[config.mk]
export PLATFORM = ihp-sg13g2
export DESIGN_NAME = reorder_buffer
export DESIGN_NICKNAME = d
export VERILOG_FILES = /design/src/rtl/reorder_buffer.sv
export SDC_FILE = /design/constraint.sdc
export NUM_CORES = 1
export LEC_CHECK = 0
export BUFFER_PORTS_ARGS = -buffer_cell sg13g2_buf_2
export CORE_ASPECT_RATIO = 1.2
export CORE_MARGIN = 30
export CORE_UTILIZATION = 23
export CTS_BUF_LIST = sg13g2_buf_4 sg13g2_buf_8 sg13g2_buf_16
export CTS_CLUSTER_SIZE = 5
export DETAILED_ROUTE_END_ITERATION = 10
export SETUP_SLACK_MARGIN = 0.02
export SYNTH_ARGS = -nofsm -noshare
export SYNTH_HDL_FRONTEND = slang
export SYNTH_SLANG_ARGS = --single-unit
[constraint.sdc]
create_clock -name clk -period 1.7 [get_ports clk]
set_input_delay 0.34 -clock clk [delete_from_list [all_inputs] [get_ports clk]]
set_output_delay 0.34 -clock clk [all_outputs]
set_load 0.005 [all_outputs]
[src/rtl/reorder_buffer.sv]
// Reorder buffer: 16-entry circular queue that allocates at issue, collects
// results from the CDB and retires in program order. A mispredicted branch
// reaching the head raises flush and empties the buffer.
// Optional feature: define ROB_OPERAND_BYPASS_EN to build the operand lookup
// ports; otherwise they are tied to zero and no lookup muxes exist.
module reorder_buffer #(
  parameter int DEPTH  = 16,
  parameter int DATA_W = 32,
  localparam int TAG_W = $clog2(DEPTH)
) (
  input  logic              clk,
  input  logic              reset,
  // issue
  input  logic              issue_valid,
  input  logic              issue_writes,
  input  logic [4:0]        issue_dest,
  input  logic              issue_is_store,
  input  logic              stall,
  output logic [TAG_W-1:0]  issue_ROB,
  output logic              rob_full,
  // writeback
  input  logic              cdb_valid,
  input  logic [TAG_W-1:0]  cdb_ROB,
  input  logic [DATA_W-1:0] cdb_value,
  input  logic              cdb_mispredict,
  // commit
  output logic              commit_valid,
  output logic [TAG_W-1:0]  commit_ROB,
  output logic [4:0]        commit_dest,
  output logic              RegWrite,
  output logic [DATA_W-1:0] commit_value,
  output logic              mem_commit,
  output logic              flush,
  // operand lookup
  input  logic [TAG_W-1:0]  lk_tag_j,
  input  logic [TAG_W-1:0]  lk_tag_k,
  output logic              lk_ready_j,
  output logic              lk_ready_k,
  output logic [DATA_W-1:0] lk_value_j,
  output logic [DATA_W-1:0] lk_value_k
);

  localparam logic [TAG_W:0] FULL_COUNT = (TAG_W+1)'(DEPTH);

  typedef struct packed {
    logic              valid;
    logic              done;
    logic              writes;
    logic              is_store;
    logic              mispredict;
    logic [4:0]        dest;
    logic [DATA_W-1:0] value;
  } rob_entry_t;

  rob_entry_t       rob [DEPTH];
  logic [TAG_W-1:0] head;
  logic [TAG_W-1:0] tail;
  logic [TAG_W:0]   count;
  logic             alloc;

  // Status, issue tag and head-of-queue commit outputs (all combinational)
  always_comb begin
    rob_full     = (count == FULL_COUNT);
    issue_ROB    = tail;
    commit_valid = (count != '0) && rob[head].done;
    commit_ROB   = head;
    commit_dest  = rob[head].dest;
    commit_value = rob[head].value;
    RegWrite     = commit_valid && rob[head].writes && (rob[head].dest != 5'd0);
    mem_commit   = commit_valid && rob[head].is_store;
    flush        = commit_valid && rob[head].mispredict;
    alloc        = issue_valid && !stall && !rob_full && !flush;
  end

  // Queue state: reset/flush clear, else writeback, commit and allocate
  always_ff @(posedge clk) begin
    if (reset || flush) begin
      // a retiring mispredict empties the buffer exactly like reset
      head  <= '0;
      tail  <= '0;
      count <= '0;
      for (int unsigned i = 0; i < DEPTH; i++) begin
        rob[i].valid      <= 1'b0;
        rob[i].done       <= 1'b0;
        rob[i].mispredict <= 1'b0;
      end
    end else begin
      if (cdb_valid && rob[cdb_ROB].valid) begin
        rob[cdb_ROB].done       <= 1'b1;
        rob[cdb_ROB].value      <= cdb_value;
        rob[cdb_ROB].mispredict <= cdb_mispredict;
      end
      if (commit_valid) begin
        rob[head].valid <= 1'b0;
        rob[head].done  <= 1'b0;
        head            <= head + TAG_W'(1);
      end
      // the tail slot is never valid while allocating, so no writeback overlap
      if (alloc) begin
        rob[tail].valid      <= 1'b1;
        rob[tail].done       <= 1'b0;
        rob[tail].mispredict <= 1'b0;
        rob[tail].writes     <= issue_writes;
        rob[tail].is_store   <= issue_is_store;
        rob[tail].dest       <= issue_dest;
        tail                 <= tail + TAG_W'(1);
      end
      case ({alloc, commit_valid})
        2'b10:   count <= count + (TAG_W+1)'(1);
        2'b01:   count <= count - (TAG_W+1)'(1);
        default: count <= count;
      endcase
    end
  end

`ifdef ROB_OPERAND_BYPASS_EN
  // Operand lookup from registered entry state only
  always_comb begin
    lk_ready_j = rob[lk_tag_j].valid && rob[lk_tag_j].done;
    lk_ready_k = rob[lk_tag_k].valid && rob[lk_tag_k].done;
    lk_value_j = rob[lk_tag_j].value;
    lk_value_k = rob[lk_tag_k].value;
  end
`else
  logic unused_lk_tags;

  // Lookup disabled: outputs held at zero
  always_comb begin
    lk_ready_j     = 1'b0;
    lk_ready_k     = 1'b0;
    lk_value_j     = '0;
    lk_value_k     = '0;
    unused_lk_tags = ^{lk_tag_j, lk_tag_k};
  end
`endif

endmodule

==> results_dict.tcl, run 1 <==
set metrics [dict create \
    status "finished, violations left" \
    violations "max-fanout violations, negative setup slack" \
    setup_viol 729 \
    p_per_area_nw_per_um2 574 \
    drc 0 \
    final_cell_mix "tiehi, dfrbpq_1, mux2_1" \
    core_um2 258000 \
    grt_pass1_wl_mm 179 \
    fin_skew_ns 0.0214 \
    hpwl_mm 89.0 \
    yosysWarnings 1 \
    path_max_fanout 7 \
    cts_max_level 5 \
    synth_comb_area_leader "multiplexers" \
    tritoncts "built" \
    hold_viol_final 0 \
    drt_iter0_drc 697 \
    final_nets 3449 \
    p_leak_nw 11800 \
    cts-buffers-inserted 187 \
    min_period_over_period_pct 120 \
    drt-total-wl_mm 124 \
    ios 173 \
    synthDistinctLibCells 39 \
    final_util_pct 31.5 \
    antenna_left 0 \
    slew_headroom_pct 87.2 \
    avgSynthCellArea_um2 27.5 \
    cts_root_buf "buf_16" \
    grt_max_degree 17 \
    diodes 0 \
    clk_latency_ns 0.42 \
    cts_sinks 689 \
    hp-class "input pin to flop" \
    fill_cells 15890 \
    firstDrtPassIters 5 \
    yosysSeqAreaShare_pct 56.6 \
    top_layer_used "Metal5" \
    first_global_vias 21907 \
    path_clk_slew_ns 0.02 \
    rsz0062_at_grt "yes" \
    ys.flop_type "dfrbpq_1" \
    fp.dieH_um 618 \
    maxSlewViolCount 0 \
    synth-compound-area-share_pct 1.29 \
    dieArea_um2 324000 \
    layout_min_cycle_time_ns 2.04 \
    start_kind "flop" \
    synthCells 2170 \
    grt-ovfl-total 0 \
    layout_setup_ws_ns -0.336 \
    synthMuxAreaShare_pct 32.4 \
    worst_ep_arrival_time_ns 1.70 \
    synthSimpleGateAreaFrac_pct 3.56 \
    route.metal3.wl_mm 56.2 \
    vias 19714 \
    max_cap_viol_count 0 \
    fin_setup_tns_ns -146.53 \
    synth-seq-cells 689 \
    rows 147 \
    path_class "flop to primary output" \
    tightest_slew_ns 0.320 \
    syn_area_um2 59700 \
    n_tap_cell 0 \
    vias_per_cell 5.80 \
    drv_fanout 1 \
    final_layout_size_suffix_gt1_share_pct 19.2 \
    ir_drop_mv 15.6 \
    grt_antenna_before_repair 3 \
    crit_required_ns 1.36 \
    post_drt_wl_per_cell_um 36.4 \
    numPortBuffers 98 \
    gp_congestion 0.490 \
    max_freq_mhz 491 \
    metal4_length_um 927 \
    cts.path.max_buffers 4 \
    die_w_um 525 \
    synthToLayoutAreaGrowth_pct 36.5 \
    end_kind "primary output" \
    synth-xor-area-share_pct 0.195 \
    grt_usage_pct 4.89 \
    final_common_cell "tiehi" \
    start_util_pct 23.1 \
    wl_metal2_mm 66.5 \
]
==> routing by layer <==
layer   vias up  GRT usage, %
Metal4        6        0.0242
Metal3      184          8.16
Metal2     9133          11.7
Metal1    10391             -
Metal5        -             0
==> final timing paths <==
path | cells past startpoint | start | to | slack (ns)
worst max-delay path | 11 | flop | RegWrite | -0.34
worst min-delay path | 3 | cdb_mispredict | rob[2][37]$_SDFFE_PP0P_ | 0.13
worst max register to register | 17 | flop | rob[15][12]$_DFFE_PP_ | -0.33
worst min register to register | 2 | rob[9][41]$_SDFFE_PP1P_ | rob[9][41]$_SDFFE_PP1P_ | 0.30
==> synthesized netlist by cell type (2+ instances only) <==
master | number | share of area [%]
buf_16 | 2 | 0.15
o21ai_1 | 13 | 0.20
mux4_1 | 204 | 13
xnor2_1 | 6 | 0.15
buf_2 | 46 | 0.70
a22oi_1 | 2 | 0.036
nand3b_1 | 17 | 0.36
buf_8 | 41 | 1.6
mux2_1 | 637 | 19
nor3_2 | 2 | 0.055
or2_1 | 21 | 0.32
a21o_1 | 4 | 0.085
xor2_1 | 2 | 0.049
nor4_1 | 16 | 0.29
dfrbpq_1 | 689 | 57
nand4_1 | 14 | 0.26
nand2b_2 | 2 | 0.049
nand3_1 | 9 | 0.14
nor4_2 | 6 | 0.22
a21oi_1 | 59 | 0.90
nor2_1 | 32 | 0.39
buf_4 | 47 | 1.1
buf_1 | 188 | 2.3
and4_1 | 6 | 0.15
inv_1 | 6 | 0.055
nor2b_1 | 12 | 0.18
and2_1 | 7 | 0.11
nand2b_1 | 9 | 0.14
nand2_1 | 38 | 0.46
and3_1 | 4 | 0.085
nor3_1 | 20 | 0.30
a21oi_2 | 2 | 0.049
==> layout make-up <==
cell class                 count  area, µm²  share of cell area [%]
sequential                   689      33800                    41.4
multi-input combinational   1148      22500                    27.6
timing repair buffer         604      10700                    13.1
clock buffer                 197       8940                    11.0
tie                          755       5480                    6.73
inverter                       7       61.7                  0.0757
clock inverter                 1       5.44                 0.00668
==> cells by family after synthesis <==
logic type / Yosys count
other cells: 2
buf+inv: 331
xor+xnor: 8
compound gates: 81
flops: 689
simple gates: 218
mux: 841
==> metrics by stage <==
step / std cells / instance area (µm²) / worst slack (ns) / power (mW) / hold slack [ns]
3_5_place_dp: 3122 / 68600 / -0.202 / 23.6 / 0.289
2_1_floorplan: 2923 / 65100 / -0.105 / 23.3 / 0.272
5_1_grt: 3401 / 81400 / -0.470 / 47.8 / 0.00113
3_3_place_gp: 3122 / 68600 / -0.205 / 23.5 / 0.286
4_1_cts: 3370 / 80800 / -0.423 / 46.9 / 0.0364
6_report: 3401 / 81400 / -0.336 / 46.7 / 0.132
==> state kept, by name, summed over array words and instances, names as in the netlist, named ones only <==
register / count
rob: 672
count: 5
commit_ROB: 4
issue_ROB: 4
==> critical path, stage by stage, from the launching register on <==
cell,delay (ns)
dfrbpq_2,0.23
buf_2,0.11
buf_8,0.08
mux2_1,0.15
nor3_1,0.09
a221oi_1,0.07
a21oi_2,0.17
inv_8,0.05
buf_16,0.08
buf_16,0.07
and3_1,0.08
buf_2,0.09
==> report_power, final <==
part / internal, mW / total [mW] / switching (mW)
logic: 0.445 / 1.01 / 0.565
clock network: 16.8 / 23.3 / 6.44
registers: 22.4 / 22.5 / 0.0968
==> what timing repair did <==
item	4_1_cts	5_1_grt
hold buffers	0	2
endpoints found under the setup margin	724	730
gates resized for setup	256	54
setup buffers	54	33
pin swaps	16	9
hold endpoints to repair	0	2
No activity file was read; power rests on OpenSTA's default activity.
==> run 2: changes to the inputs <==
--- a/config.mk
+++ b/config.mk
@@ -5,6 +5,7 @@
 export SDC_FILE = /design/constraint.sdc
 export NUM_CORES = 1
 export LEC_CHECK = 0
+export ABC_AREA = 1
 export BUFFER_PORTS_ARGS = -buffer_cell sg13g2_buf_2
 export CORE_ASPECT_RATIO = 1.2
 export CORE_MARGIN = 30
@@ -13,6 +14,7 @@
 export CTS_CLUSTER_SIZE = 5
 export DETAILED_ROUTE_END_ITERATION = 10
 export SETUP_SLACK_MARGIN = 0.02
+export SLEW_MARGIN = 20
 export SYNTH_ARGS = -nofsm -noshare
 export SYNTH_HDL_FRONTEND = slang
 export SYNTH_SLANG_ARGS = --single-unit
==> results_dict.tcl, run 2 <==
set metrics [dict create \
    vias_per_cell 5.66 \
    antenna_left 0 \
    start_kind "flop" \
    final_layout_size_suffix_gt1_share_pct 18.7 \
    synthTopCellsByArea "dfrbpq_1, o21ai_1, nand2_1" \
    metal4_length_mm 5.47 \
    yosysWarnings 1 \
    max_freq_mhz 445 \
    wl_metal2_mm 79.2 \
    tritoncts "built" \
    path_class "flop to flop" \
    hold_start "cdb_value[21]" \
    gp_congestion 0.509 \
    final_util_pct 33.4 \
    postLayoutCellArea_um2 89700 \
    p_leak_nw 12000 \
    largest_reg_flops 672 \
    post_drt_wl_per_cell_um 28.2 \
    finalPower_mw 46.3 \
    firstDrtPassIters 5 \
    grt_usage_pct 5.59 \
    yosysSeqAreaShare_pct 54.4 \
    setup_viol 728 \
    diodes 0 \
    dieArea_um2 336000 \
    final_cell_mix "o21ai_1, tiehi, dfrbpq_1" \
    grt_antenna_before_repair 1 \
    slew_headroom_pct 84.9 \
    first_global_vias 30615 \
    hp-class "input pin to flop" \
    max_cap_viol_count 0 \
    stdcell_count 5473 \
    dp.cells 5157 \
    ir_drop_mv 15.1 \
    yosysTopAreaCell "dfrbpq_1" \
    fin_skew_ns 0.0424 \
    p_per_area_nw_per_um2 517 \
    pre_cts_ws_ns -0.521 \
    cts_sinks 689 \
    avgSynthCellArea_um2 15.4 \
    worst_ep_arrival_time_ns 2.53 \
    maxSlewViolCount 0 \
    syn_area_um2 62000 \
    cts_max_level 5 \
    rsz0062_at_grt "yes" \
    crit_required_ns 1.98 \
    grt-ovfl-total 0 \
    fp.dieH_um 629 \
    numPortBuffers 98 \
    n_tap_cell 0 \
    die_w_um 534 \
    synthDistinctLibCells 33 \
    grt_pass1_wl_mm 222 \
    hold_viol_final 0 \
    status "finished, violations left" \
    placed_area_um2 72100 \
    path_clk_slew_ns 0.02 \
    core_um2 269000 \
    min_period_over_period_pct 132 \
    ys.flop_type "dfrbpq_1" \
    synth-seq-cells 689 \
    cts-buffers-inserted 187 \
    ys_top_cells_by_count "nand2_1, o21ai_1, dfrbpq_1" \
    reg_top3 "rob (672), count (5)" \
    drt_iter0_drc 1835 \
    start_util_pct 23.1 \
    final_common_cell "o21ai_1" \
    synth_top_area_share_pct 54.4 \
    cts_root_buf "buf_16" \
    ios 173 \
    synthCells 4025 \
    holdWs_ns 0.129 \
    rows 150 \
    tightest_slew_ns 0.378 \
    path_max_fanout 8 \
    synthToLayoutAreaGrowth_pct 44.6 \
    violations "max-fanout violations, negative setup slack" \
    drc 0 \
    end_kind "flop" \
    route.metal3.wl_mm 69.7 \
    hpwl_mm 112 \
    clk_latency_ns 0.42 \
    vias 30953 \
    cts.path.max_buffers 4 \
    grt_max_degree 17 \
    drv_fanout 1 \
    synth.most_common_cell "nand2_1" \
    drt-total-wl_mm 154 \
    layout_setup_ws_ns -0.549 \
    final_nets 5521 \
    top_register "rob" \
    layout_min_cycle_time_ns 2.25 \
    fin_setup_tns_ns -289.58 \
]
==> run 2: changes by cell type in the layout (fill, tap and decap cells not counted), sizes merged, moves of 318 or more <==
cell   before   now
o21ai      13   708
nand3       9   327
mux2      637     0
buf       799  1131
a21oi      61   411
nand2      39   718
==> run 2: power breakdown <==
part / switching, mW / internal (mW)
combinational: 0.662 / 0.278
clock: 6.50 / 16.8
sequential: 0.0875 / 22.0
==> run 2: logic make-up after synthesis <==
group / share of synthesized area, %
buffers and inverters: 10.2
XOR/XNOR: 0.0936
flip-flops: 54.4
other: 0.0234
AND/OR/NAND/NOR: 18.2
AO/OA/AOI/OAI: 17.0
==> run 2: worst paths after layout <==
kind	to	slack (ns)	cells after the start
min	rob[3][21]$_DFFE_PP_	0.13	3
max	rob[6][4]$_DFFE_PP_	-0.55	22
max reg2reg	rob[6][4]$_DFFE_PP_	-0.55	22
min reg2reg	rob[12][27]$_DFFE_PP_	0.28	2
==> run 2: area by class of cell <==
class                   count  area (µm²)
fillers                 16806      179000
flip-flops and latches    689       33800
multi-input cells        2580       22600
repair buffers            947       17100
clock buffers             197        8940
tie cells                 755        5480
inverters                 304        1730
clock inverters             1        5.44
==> run 2: what timing repair did <==
| action | CTS | global route |
|---|---|---|
| endpoints found under the hold margin | 0 | 26 |
| pin swaps | 87 | 78 |
| hold buffers | 0 | 13 |
| gates resized for setup | 482 | 422 |
| setup buffers | 39 | 86 |
| setup endpoints to repair | 727 | 730 |
==> run 2: critical path, stage by stage (launching register included) <==
cell      delay (ns)
dfrbpq_2        0.19
buf_8           0.10
inv_16          0.04
buf_1           0.08
buf_1           0.08
nand3_1         0.09
nand3_1         0.07
nand3_1         0.11
nor2b_2         0.13
nand2_2         0.05
inv_4           0.03
nor2_2          0.08
nand3b_1        0.14
buf_4           0.14
buf_8           0.08
nor2b_2         0.13
nand2_2         0.14
buf_8           0.12
buf_8           0.08
buf_16          0.08
buf_8           0.08
nand2_1         0.04
o21ai_1         0.06
==> run 2: routing by layer <==
layer	vias up	part of all wire (%)	global-route usage [%]
Metal1	15898	-	-
Metal2	14258	51	13.1
Metal3	789	45	9.46
Metal4	8	3.5	0.0747
Metal5	-	0.071	0
==> run 3: changes to the inputs <==
--- a/config.mk
+++ b/config.mk
@@ -13,8 +13,8 @@
 export CTS_BUF_LIST = sg13g2_buf_4 sg13g2_buf_8 sg13g2_buf_16
 export CTS_CLUSTER_SIZE = 5
 export DETAILED_ROUTE_END_ITERATION = 10
-export SETUP_SLACK_MARGIN = 0.02
-export SLEW_MARGIN = 20
+export GPL_TIMING_DRIVEN = 0
+export SETUP_SLACK_MARGIN = 0.5
 export SYNTH_ARGS = -nofsm -noshare
 export SYNTH_HDL_FRONTEND = slang
 export SYNTH_SLANG_ARGS = --single-unit
==> results_dict.tcl, run 3 (synthesized netlist as in run 2, its figures left out) <==
set metrics [dict create \
    final_cell_mix "o21ai_1, tiehi, dfrbpq_1" \
    layout_min_cycle_time_ns 2.75 \
    min_period_over_period_pct 162 \
    crit_required_ns 1.91 \
    layout_setup_ws_ns -1.05 \
    largest_reg_flops 672 \
    path_class "flop to flop" \
    r2r_end "rob[12][12]$_DFFE_PP_" \
    fin_skew_ns 0.0272 \
    dp.cells 5161 \
    synthToLayoutAreaGrowth_pct 59.5 \
    cts_root_buf "buf_16" \
    clk_latency_ns 0.43 \
    reg2reg_slack_ns -1.05 \
    cp_slowest_cell "o21ai_1" \
    first_global_vias 35441 \
    grt_pass1_wl_mm 367 \
    p_per_area_nw_per_um2 477 \
    swShare_pct 17.2 \
    vias_per_cell 7.19 \
    fp.dieH_um 629 \
    drc 0 \
    cp-endpoint "rob[12][12]$_DFFE_PP_" \
    cts-buffers-inserted 187 \
    cts_sinks 689 \
    path_depth 25 \
    pre_cts_ws_ns -1.79 \
    start_kind "flop" \
    rows 150 \
    ios 173 \
    cts_max_level 5 \
    power.internal_mw 39.1 \
    violations "max-fanout violations, negative setup slack" \
    fill_cells 15737 \
    finalPower_mw 47.2 \
    hp-class "input pin to flop" \
    path_buf_inv 15 \
    setup_viol 730 \
    critical-path-max-stage-delay_ns 0.24 \
    status "finished, violations left" \
    fin_setup_tns_ns -540.63 \
    final_nets 5717 \
    p_leak_nw 11800 \
    maxSlewViolCount 0 \
    path_clk_slew_ns 0.02 \
    holdPathStages 3 \
    grt-ovfl-total 0 \
    slew_headroom_pct 85.4 \
    grt_max_degree 17 \
    rsz0062_at_grt "yes" \
    post_drt_wl_per_cell_um 53.8 \
    drv_fanout 1 \
    gp_congestion 0.536 \
    p_switching_mw 8.11 \
    hpwl_mm 194 \
    drt_iter0_drc 6224 \
    ir_drop_mv 11.8 \
    stdcell_count 5670 \
    hold_viol_final 0 \
    max_freq_mhz 364 \
    path_max_fanout 8 \
    holdWs_ns 0.123 \
    grt_usage_pct 10.3 \
    final_common_cell "o21ai_1" \
    core_um2 269000 \
    reg_top3 "rob (672), count (5)" \
    grt_antenna_before_repair 6 \
    antenna_left 0 \
    power_frac_seq_pct 46.8 \
    numPortBuffers 73 \
    vias 40765 \
    top_register "rob" \
    start_util_pct 23.1 \
    tightest_slew_ns 0.367 \
    pwr-share-comb_pct 2.3 \
    p_clk_share_pct 50.9 \
    postLayoutCellArea_um2 98900 \
    critical_path.top_delay_family "buffers and inverters" \
    final_util_pct 36.8 \
    n_tap_cell 0 \
    placed_area_um2 71400 \
    dieArea_um2 336000 \
    cpMostUsedCell "buf_16" \
    worst_ep_arrival_time_ns 2.96 \
    end_kind "flop" \
    reg2regPathDepth 25 \
    firstDrtPassIters 7 \
    tritoncts "built" \
    cts.path.max_buffers 4 \
    drt-total-wl_mm 305 \
    die_w_um 534 \
    final_layout_size_suffix_gt1_share_pct 22.6 \
    max_cap_viol_count 0 \
]
==> run 3: cell count changes in the layout (fill, tap and decap cells not counted), moves of 13 or more <==
cell	before	now
buf_16	340	535
a21oi_1	371	327
a21oi_2	40	84
buf_2	192	165
buf_4	73	94
buf_1	293	308
dlygate4sd3_1	13	0
==> run 3: final cells by class <==
| class | count | area, µm² | share of cell area, % |
|---|---|---|---|
| sequential | 689 | 33800 | 34.1 |
| multi-input combinational | 2580 | 22900 | 23.2 |
| timing repair buffer | 693 | 16400 | 16.6 |
| buffer | 450 | 9600 | 9.71 |
| clock buffer | 197 | 8940 | 9.04 |
| tie | 755 | 5480 | 5.54 |
| inverter | 304 | 1720 | 1.74 |
| clock inverter | 1 | 5.44 | 0.00550 |
| antenna | 1 | 5.44 | 0.00550 |
==> run 3: power by group through the flow <==
stage          clock, mW  sequential [mW]  combinational [mW]
6_report            24.0             22.1                1.10
5_1_grt             24.4             22.1                1.18
4_1_cts             23.3             22.1               0.909
3_5_place_dp           0             22.2               0.867
3_3_place_gp           0             22.2               0.815
2_1_floorplan          0             22.2               0.591
==> run 3: repair_timing <==
item,in CTS,in global routing
hold buffers,0,0
hold endpoints to repair,0,0
setup endpoints to repair,731,732
pin swaps,137,106
setup buffers,201,109
resized for setup,1376,300
==> run 3: layer usage <==
layer | routed length (µm) | share of wire [%] | vias up | track usage (%)
Metal4 | 69800 | 23 | 958 | 5.06
Metal5 | 7200 | 2.4 | - | 0.116
Metal2 | 114000 | 38 | 18875 | 22.1
Metal3 | 113000 | 37 | 4638 | 15.2
Metal1 | - | - | 16294 | -
==> run 3: worst min path at each step <==
stage	startpoint	end	slack [ns]
3_3_place_gp	rob[8][34]$_DFFE_PP_	rob[8][34]$_DFFE_PP_	0.27
4_1_cts	cdb_value[8]	rob[3][8]$_DFFE_PP_	0.05
3_5_place_dp	rob[8][23]$_DFFE_PP_	rob[8][23]$_DFFE_PP_	0.28
2_1_floorplan	rob[12][33]$_DFFE_PP_	rob[12][33]$_DFFE_PP_	0.26
6_report	cdb_value[24]	rob[15][24]$_DFFE_PP_	0.12
5_1_grt	cdb_value[8]	rob[15][8]$_DFFE_PP_	0.05
==> run 3: worst min-delay path, stage by stage <==
cell and delay, ns:
buf_2 0.09, nand2_2 0.03, o21ai_1 0.04
